===== src/rtl/reorder_buffer.sv =====
// Circular in-order commit queue: allocates on issue, collects CDB results out of order, retires the head.
// Optional macro ROB_WB_BYPASS_EN lets a CDB result for the waiting head entry commit at the same edge.
module reorder_buffer #(
  parameter int RobSizeLog = 3,
  parameter int RdLength   = 4,
  parameter int DataLength = 31,
  parameter int PcLength   = 31
) (
  input  logic                clk,
  input  logic                rst,
  input  logic                rdy,
  input  logic                is_empty_from_decoder,
  input  logic [PcLength:0]   pc_from_decoder,
  input  logic [RdLength:0]   rd_from_decoder,
  input  logic                is_valid_from_cdb,
  input  logic [PcLength:0]   pc_from_cdb,
  input  logic [DataLength:0] data_from_cdb,
  input  logic                is_exception_from_cdb,
  input  logic [PcLength:0]   target_pc_from_cdb,
  output logic                is_full_to_decoder,
  output logic                is_commit_to_rf,
  output logic                is_exception_to_rf,
  output logic [RdLength:0]   rd_to_rf,
  output logic [DataLength:0] data_to_rf,
  output logic [PcLength:0]   pc_to_rf,
  output logic [PcLength:0]   target_pc_to_fetch
);
  localparam int RobSize = 1 << RobSizeLog;
  typedef logic [RobSizeLog-1:0] ptr_t;
  typedef logic [RobSizeLog:0]   cnt_t;
  localparam cnt_t CntMax = cnt_t'(RobSize);
  localparam cnt_t CntThr = cnt_t'(RobSize - 1);

  logic [RobSize-1:0]  valid_q, ready_q, exc_q;
  logic [PcLength:0]   pc_q     [RobSize];
  logic [RdLength:0]   rd_q     [RobSize];
  logic [DataLength:0] data_q   [RobSize];
  logic [PcLength:0]   target_q [RobSize];
  ptr_t                head_q, tail_q;
  cnt_t                count_q;

  logic                commit_q, exc_out_q;
  logic [RdLength:0]   rd_out_q;
  logic [DataLength:0] data_out_q;
  logic [PcLength:0]   pc_out_q, target_out_q;

  logic                wb_hit;
  ptr_t                wb_idx;
  logic                alloc_en, commit_en, commit_exc;
  logic [DataLength:0] commit_data;
  logic [PcLength:0]   commit_target;

  // Scan youngest to oldest so the oldest matching in-flight entry wins.
  always_comb begin
    wb_hit = 1'b0;
    wb_idx = head_q;
    for (int i = RobSize - 1; i >= 0; i--) begin
      if (is_valid_from_cdb && valid_q[head_q + ptr_t'(i)] && !ready_q[head_q + ptr_t'(i)] &&
          pc_q[head_q + ptr_t'(i)] == pc_from_cdb) begin
        wb_hit = 1'b1;
        wb_idx = head_q + ptr_t'(i);
      end
    end
  end

  always_comb begin
    alloc_en      = !is_empty_from_decoder && (count_q < CntMax);
    commit_en     = valid_q[head_q] && ready_q[head_q];
    commit_exc    = exc_q[head_q];
    commit_data   = data_q[head_q];
    commit_target = target_q[head_q];
`ifdef ROB_WB_BYPASS_EN
    if (wb_hit && wb_idx == head_q) begin
      commit_en     = 1'b1;
      commit_exc    = is_exception_from_cdb;
      commit_data   = data_from_cdb;
      commit_target = target_pc_from_cdb;
    end
`else
`endif
  end

  always_ff @(posedge clk or posedge rst) begin
    if (rst) begin
      valid_q      <= '0;
      ready_q      <= '0;
      exc_q        <= '0;
      head_q       <= '0;
      tail_q       <= '0;
      count_q      <= '0;
      commit_q     <= 1'b0;
      exc_out_q    <= 1'b0;
      rd_out_q     <= '0;
      data_out_q   <= '0;
      pc_out_q     <= '0;
      target_out_q <= '0;
      for (int i = 0; i < RobSize; i++) begin
        pc_q[i]     <= '0;
        rd_q[i]     <= '0;
        data_q[i]   <= '0;
        target_q[i] <= '0;
      end
    end else if (!rdy) begin
      commit_q  <= 1'b0;
      exc_out_q <= 1'b0;
    end else begin
      commit_q  <= commit_en;
      exc_out_q <= commit_en && commit_exc;
      if (commit_en) begin
        rd_out_q   <= rd_q[head_q];
        data_out_q <= commit_data;
        pc_out_q   <= pc_q[head_q];
      end
      if (commit_en && commit_exc) begin
        // Mispredict at the head: drop everything, including this cycle's issue and writeback.
        target_out_q <= commit_target;
        valid_q      <= '0;
        ready_q      <= '0;
        head_q       <= '0;
        tail_q       <= '0;
        count_q      <= '0;
      end else begin
        if (wb_hit) begin
          ready_q[wb_idx]  <= 1'b1;
          data_q[wb_idx]   <= data_from_cdb;
          exc_q[wb_idx]    <= is_exception_from_cdb;
          target_q[wb_idx] <= target_pc_from_cdb;
        end
        if (alloc_en) begin
          valid_q[tail_q] <= 1'b1;
          ready_q[tail_q] <= 1'b0;
          exc_q[tail_q]   <= 1'b0;
          pc_q[tail_q]    <= pc_from_decoder;
          rd_q[tail_q]    <= rd_from_decoder;
          tail_q          <= tail_q + 1'b1;
        end
        if (commit_en) begin
          valid_q[head_q] <= 1'b0;
          ready_q[head_q] <= 1'b0;
          head_q          <= head_q + 1'b1;
        end
        case ({alloc_en, commit_en})
          2'b10:   count_q <= count_q + 1'b1;
          2'b01:   count_q <= count_q - 1'b1;
          default: count_q <= count_q;
        endcase
      end
    end
  end

  assign is_full_to_decoder = (count_q >= CntThr);
  assign is_commit_to_rf    = commit_q;
  assign is_exception_to_rf = exc_out_q;
  assign rd_to_rf           = rd_out_q;
  assign data_to_rf         = data_out_q;
  assign pc_to_rf           = pc_out_q;
  assign target_pc_to_fetch = target_out_q;
endmodule


===== config.mk =====
export PLATFORM = ihp-sg13g2
export DESIGN_NAME = reorder_buffer
export DESIGN_NICKNAME = d
export VERILOG_FILES = /design/src/rtl/reorder_buffer.sv
export SDC_FILE = /design/constraint.sdc
export NUM_CORES = 2
export LEC_CHECK = 0
export BUFFER_PORTS_ARGS = -buffer_cell sg13g2_buf_4
export CELL_PAD_IN_SITES_DETAIL_PLACEMENT = 2
export CELL_PAD_IN_SITES_GLOBAL_PLACEMENT = 2
export CORE_AREA = 35 35 496 499
export CTS_CLUSTER_SIZE = 4
export DETAILED_ROUTE_END_ITERATION = 12
export DIE_AREA = 0 0 531 534
export PLACE_DENSITY = 0.94
export RECOVER_POWER = 25
export REMOVE_ABC_BUFFERS = 1
export SLEW_MARGIN = 20
export SYNTH_ARGS = -nofsm -noshare
export SYNTH_HDL_FRONTEND = slang
export SYNTH_SLANG_ARGS = --single-unit

===== constraint.sdc =====
create_clock -name clk -period 32 [get_ports clk]
set_input_delay 3.2 -clock clk [delete_from_list [all_inputs] [get_ports clk]]
set_output_delay 3.2 -clock clk [all_outputs]
set_load 0.01 [all_outputs]

* Word level (Yosys, flattened, before mapping) *
Index checks and enable logic that the tools add are counted.

word-level totals
  bits of input ports = 139
  logic and storage cells = 287
  output and inout bits = 104
  bits in registers = 945

operators by class
  bitwise operators = 19
  muxes and demuxes = 125
  reductions and logical operators = 52
  equality and inequality tests = 10
  order comparisons = 27
  $add $sub $neg = 10

operator list
  operator                                                                             count
  32-bit binary-select mux with 3-bit select                                           10
  256-bit bitwise mux                                                                  3
  32-bit 2-to-1 mux                                                                    22
  32-bit equality test                                                                 8
  32-bit demux with 3-bit select                                                       2
  8-bit 2-to-1 mux                                                                     17
  1-bit binary-select mux with 3-bit select                                            17
  40-bit bitwise mux                                                                   1
  4-bit greater-or-equal comparator, second input constant                             10
  3-bit by 4-bit less-than comparator with 1-bit output, second input constant         10
  3-bit inverter with 4-bit output                                                     10
  3-bit 2-to-1 mux                                                                     12
  8-bit bitwise AND                                                                    4
  1-bit logical AND                                                                    32
  1-bit 2-to-1 mux                                                                     30
  8-bit inverter                                                                       2
  8-bit bitwise OR                                                                     2
  5-bit binary-select mux with 3-bit select                                            1
  5-bit demux with 3-bit select                                                        1
  5-bit 2-to-1 mux                                                                     3
  3-bit adder, second input constant                                                   4
  2-bit AND reduction                                                                  6
  1-bit demux with 3-bit select                                                        3
  3-bit by 1-bit greater-or-equal comparator with 1-bit output, second input constant  3
  17 further kinds                                                                     30

* Depth between registers and ports, before layout *
  depth in word-level cells = 30
  mapped depth = 24
  depth with buffers taken out = 13

* Worst setup path before layout *
OpenSTA, ideal clock, no wires.

  path type = in2reg
  from = input pc_from_cdb[24]
  to = register data_q[192] in the netlist's numbering
  data required time = 31.882 ns
  stages on the path = 18
  arrival = 5.377 ns
  buffers on the path = 6
  path slack = 26.505 ns
  library setup time = 0.118 ns
  path through = buf_1 xor2_1 a221oi_1 nor2b_1 and4_1 nand4_1 or4_1 mux2_1 o21ai_1 nand4_1 buf_2 a21o_1 buf_2 or3_1 buf_2 buf_8 buf_8 mux2_1

on the way
  word-level cells in the longest chain between the ends = 16
  elaborated cells between the ends (all ways) = 40
  those cells by class = order compare: 2; eq/ne: 8; mux: 19; bitwise: 1; reduce/logical: 10

RTL lines
  item                                                                                                                              RTL line  text
  start, declared                                                                                                                   16        input logic [PcLength:0] pc_from_cdb,
  32-bit equality test                                                                                                              59        pc_q[head_q + ptr_t'(i)] == pc_from_cdb) begin
  1-bit logical AND                                                                                                                 58        if (is_valid_from_cdb && valid_q[head_q + ptr_t'(i)] && !ready_q[head_q + ptr_t'(i)] &&
  3-bit 2-to-1 mux (8 in series)                                                                                                    58
  3-bit inverter with 4-bit output (implied by the code)                                                                            125       data_q[wb_idx] <= data_from_cdb;
  4-bit greater-or-equal comparator (implied by the code) or 4-bit by 1-bit less-than comparator with 1-bit output (tied branches)  125
  1-bit logical AND (implied by the code)                                                                                           125
  32-bit 2-to-1 mux (implied by the code)                                                                                           125
  32-bit demux with 3-bit select                                                                                                    125
  256-bit bitwise mux                                                                                                               125
  end signal, assigned by index                                                                                                     125
  end, declared                                                                                                                     37        logic [DataLength:0] data_q [RobSize];

Several ways; a longest one is shown, not always the timed one.
A chain may end at the register's enable or synchronous reset.

* Worst setup path in the final report *
  from = input pc_from_cdb[21]
  to = register data_q[94] in the netlist's numbering

Same word-level chain as after synthesis.

==> impl_metrics.yaml <==
run_status:
  run_status: "complete, but fails checks"
  violations: "max-fanout violations"
sta:
  rsz0062_at_grt: "false"
  clock.fmax_ghz: 0.136
  slew_viol_final: 0
  post-route-min-period_ps: 7330
  finalCritPeriodShare: 0.229
  final-hold-violation-count: 0
  timing.slew.headroom: 0.704
  setup_viol: 0
  clock-skew-final_ps: 29.8
  whs_ps: 282
  drv_fanout: 1
  finalSetupTns_ps: 0
  tightest_slew_ps: 742
die:
  nWellTaps: 0
  initial_utilization: 0.497
  die_w_microns: 531
  coreArea_sq_um: 213000
  ios: 243
  row_count: 122
  die_area_sq_um: 284000
  die-height_microns: 534
route:
  drc: 0
  drt-total-wl_microns: 328000
  routed-wl-metal3_microns: 132000
  via_per_inst: 8.82
  wl_per_cell_microns: 64.1
  ant_nets: 0
  vias: 45100
  dr_wl_metal4_microns: 23400
  drt-initial-drc-count: 4356
  wl_metal2_microns: 171000
  first_pass_iters: 5
logic_synthesis:
  ys_seq_elements: 945
  synth-seq-area-share: 0.438
  syn_avg_cell_area_sq_um: 22.5
  ys_types: 39
  synthCells: 4687
  synth_top_area_frac: 0.438
  synth_area_leaders: "dfrbpq_1, mux2_1, mux4_1"
  syn_area_sq_um: 106000
  synth.largest_area_cell: "dfrbpq_1"
  yosys_warnings: 1
worst_setup_path:
  r2r_start: "head_q[1]"
  start_kind: "input port"
  path_cells: "buf_4, buf_1, xor2_1, a21oi_1, nand3_1, a221oi_1, and4_1, nand4_1, o21ai_1, a22oi_1, xnor2_1, o21ai_1, nor3_2, buf_1, buf_1, buf_1, buf_1, mux2_1"
  criticalPathCategory: "in2reg"
  cp_top_family: "buffers and inverters"
  r2r_slack_ps: 25420
  worstReg2RegEnd: "data_q[229]"
  ff2ff_path_depth: 24
  end_kind: "register"
  crit_buf_inv: 6
  critPathArrivalTime_ps: 7620
  crit_top_cell: "buf_1"
  crit_fanout: 8
  cp_slowest_cell: "a21oi_1"
  crit_path_max_incr_delay_ps: 400
  cp.required_ps: 32290
job:
  drv_cap: 0
clock_network:
  post-cts-setup-buffers: 0
  cts_buffers: 318
  cts.root.buffer_cell: "buf_16"
  hold_buffers: 0
  clk_path_buf_depth: 4
  cts.clk_slew.worst_paths_ps: 20
  post_cts_resize_count: 0
  cts_num_sinks: 945
  htreeDepth: 6
  clk_latency_ps: 430
  tritoncts: "done"
power:
  cellLeakagePower_nw: 6870
  power_density_nw_per_um2: 52.8
  irDropWorstVdd_uv: 1970
global_routing:
  grt_pass1_vias: 45800
  track_usage: 0.144
  grt_pass1_wl_microns: 457000
  grt_start_max_net_pins: 17
  antenna_found_initial: 0
  gr-total-overflow: 0
hold_path:
  holdCritStartpoint: "rd_to_rf[4]"
  whs_endpoint: "rd_to_rf[4]"
  hold_path_depth: 2
  hp-class: "reg2reg"
finish:
  nets: 5234
  area.growth.synth_to_final_pct: 12.7
  drive_gt1_frac: 0.0970
  n_fill_cell: 10900
  antennaDiodeCount: 0
place:
  dp_hpwl_microns: 214000
  gp_congestion: 0.625
  portBuffers: 242
[kinds of logic after synthesis]
family,count (synthesis),synth area share
muxes,1486,0.329
AOI/OAI and AO/OA,420,0.0402
and+or+nand+nor,780,0.0684
DFF,945,0.438
xor gates and xnor gates,265,0.0364
buffers and inverters,791,0.0873
[synth_stat cells (all sizes together)]
cell type  count
or2           18
and3          16
nor2          85
and2         102
or3           17
nand3b        22
a21o          25
inv           44
and4          19
dfrbpq       945
xnor2        207
nand2b        60
mux4         393
nor3          33
nor2b         29
or4            9
a21oi        139
mux2        1093
nor4          25
nand3         96
a221oi        43
o21ai        151
buf          747
a22oi         62
nand4         57
nand2        192
xor2          58
[worst min-delay path, cell delays in order (launching register included)]
cell	delay [ps]
dfrbpq_1	170
nand2_1	40
o21ai_1	40
[sequential cells by signal, summed over array words and instances, names as in the netlist]
register            flops
ready_q                 8
head_q                  3
is_commit_to_rf         1
valid_q                 8
is_exception_to_rf      1
target_pc_to_fetch     32
tail_q                  3
data_to_rf             32
data_q                256
rd_q                   40
count_q                 4
pc_to_rf               32
exc_q                   8
rd_to_rf                5
target_q              256
pc_q                  256
[worst max path at each step]
stage | start | end | slack (ps) | cells past startpoint
finish | pc_from_cdb[21] | data_q[94] | 24670 | 18
global placement | pc_from_cdb[21] | data_q[227] | 24660 | 17
detailed placement | pc_from_cdb[21] | target_q[183] | 24560 | 17
floorplan | rst | count_q[0] | 12770 | 1
CTS | pc_from_cdb[21] | data_q[229] | 24950 | 17
global route | pc_from_cdb[21] | data_q[229] | 24620 | 17
[stage by stage]
| stage | instances | util | area (sq um) | worst slack, ps | power (mW) |
|---|---|---|---|---|---|
| after CTS | 5114 | 0.564 | 120000 | 24950 | 6.22 |
| after global routing | 5114 | 0.560 | 119000 | 24620 | 6.41 |
| after global placement | 4775 | 0.492 | 104000 | 24660 | 3.98 |
| after floorplan | 3940 | - | 96700 | 12770 | 5.17 |
| after detailed placement | 4775 | 0.492 | 104000 | 24560 | 4.04 |
| final | 5114 | 0.560 | 119000 | 24670 | 6.28 |
[metal layers]
layer / global-route usage / share of wire / vias to the layer above
Metal5: 0.00137 / 0.0038 / -
Metal4: 0.0142 / 0.071 / 79
Metal3: 0.205 / 0.40 / 2388
Metal2: 0.370 / 0.52 / 23700
Metal1: - / - / 18900
[cells in the final DEF, fill, tap and decap left out, drive strengths merged]
| cell | count |
|---|---|
| buf | 1171 |
| mux2 | 1093 |
| dfrbpq | 945 |
| mux4 | 393 |
| xnor2 | 207 |
| nand2 | 192 |
| o21ai | 151 |
| a21oi | 139 |
| and2 | 102 |
| nand3 | 96 |
| nor2 | 85 |
| a22oi | 62 |
| nand2b | 60 |
| xor2 | 58 |
| nand4 | 57 |
| inv | 46 |
| a221oi | 43 |
| nor3 | 33 |
| nor2b | 29 |
| a21o | 25 |
| nor4 | 25 |
| nand3b | 22 |
| and4 | 19 |
| or2 | 18 |
| or3 | 17 |
| and3 | 16 |
| or4 | 9 |
| dlygate4sd2 | 1 |
[report_power, final]
group	internal [mW]	total (mW)	switching, mW
Sequential	1.89	2.12	0.221
Clock	1.53	2.13	0.594
Combinational	0.992	2.04	1.05
Total	4.41	6.28	1.86
[final cells by class]
type | count | area [sq um] | area share
multi-input combinational | 2951 | 50100 | 0.421
sequential | 945 | 46300 | 0.389
clock buffer | 337 | 15300 | 0.128
timing repair buffer | 835 | 7050 | 0.0593
inverter | 44 | 245 | 0.00206
clock inverter | 2 | 12.7 | 0.000107
No activity file was read; power rests on OpenSTA's default activity.
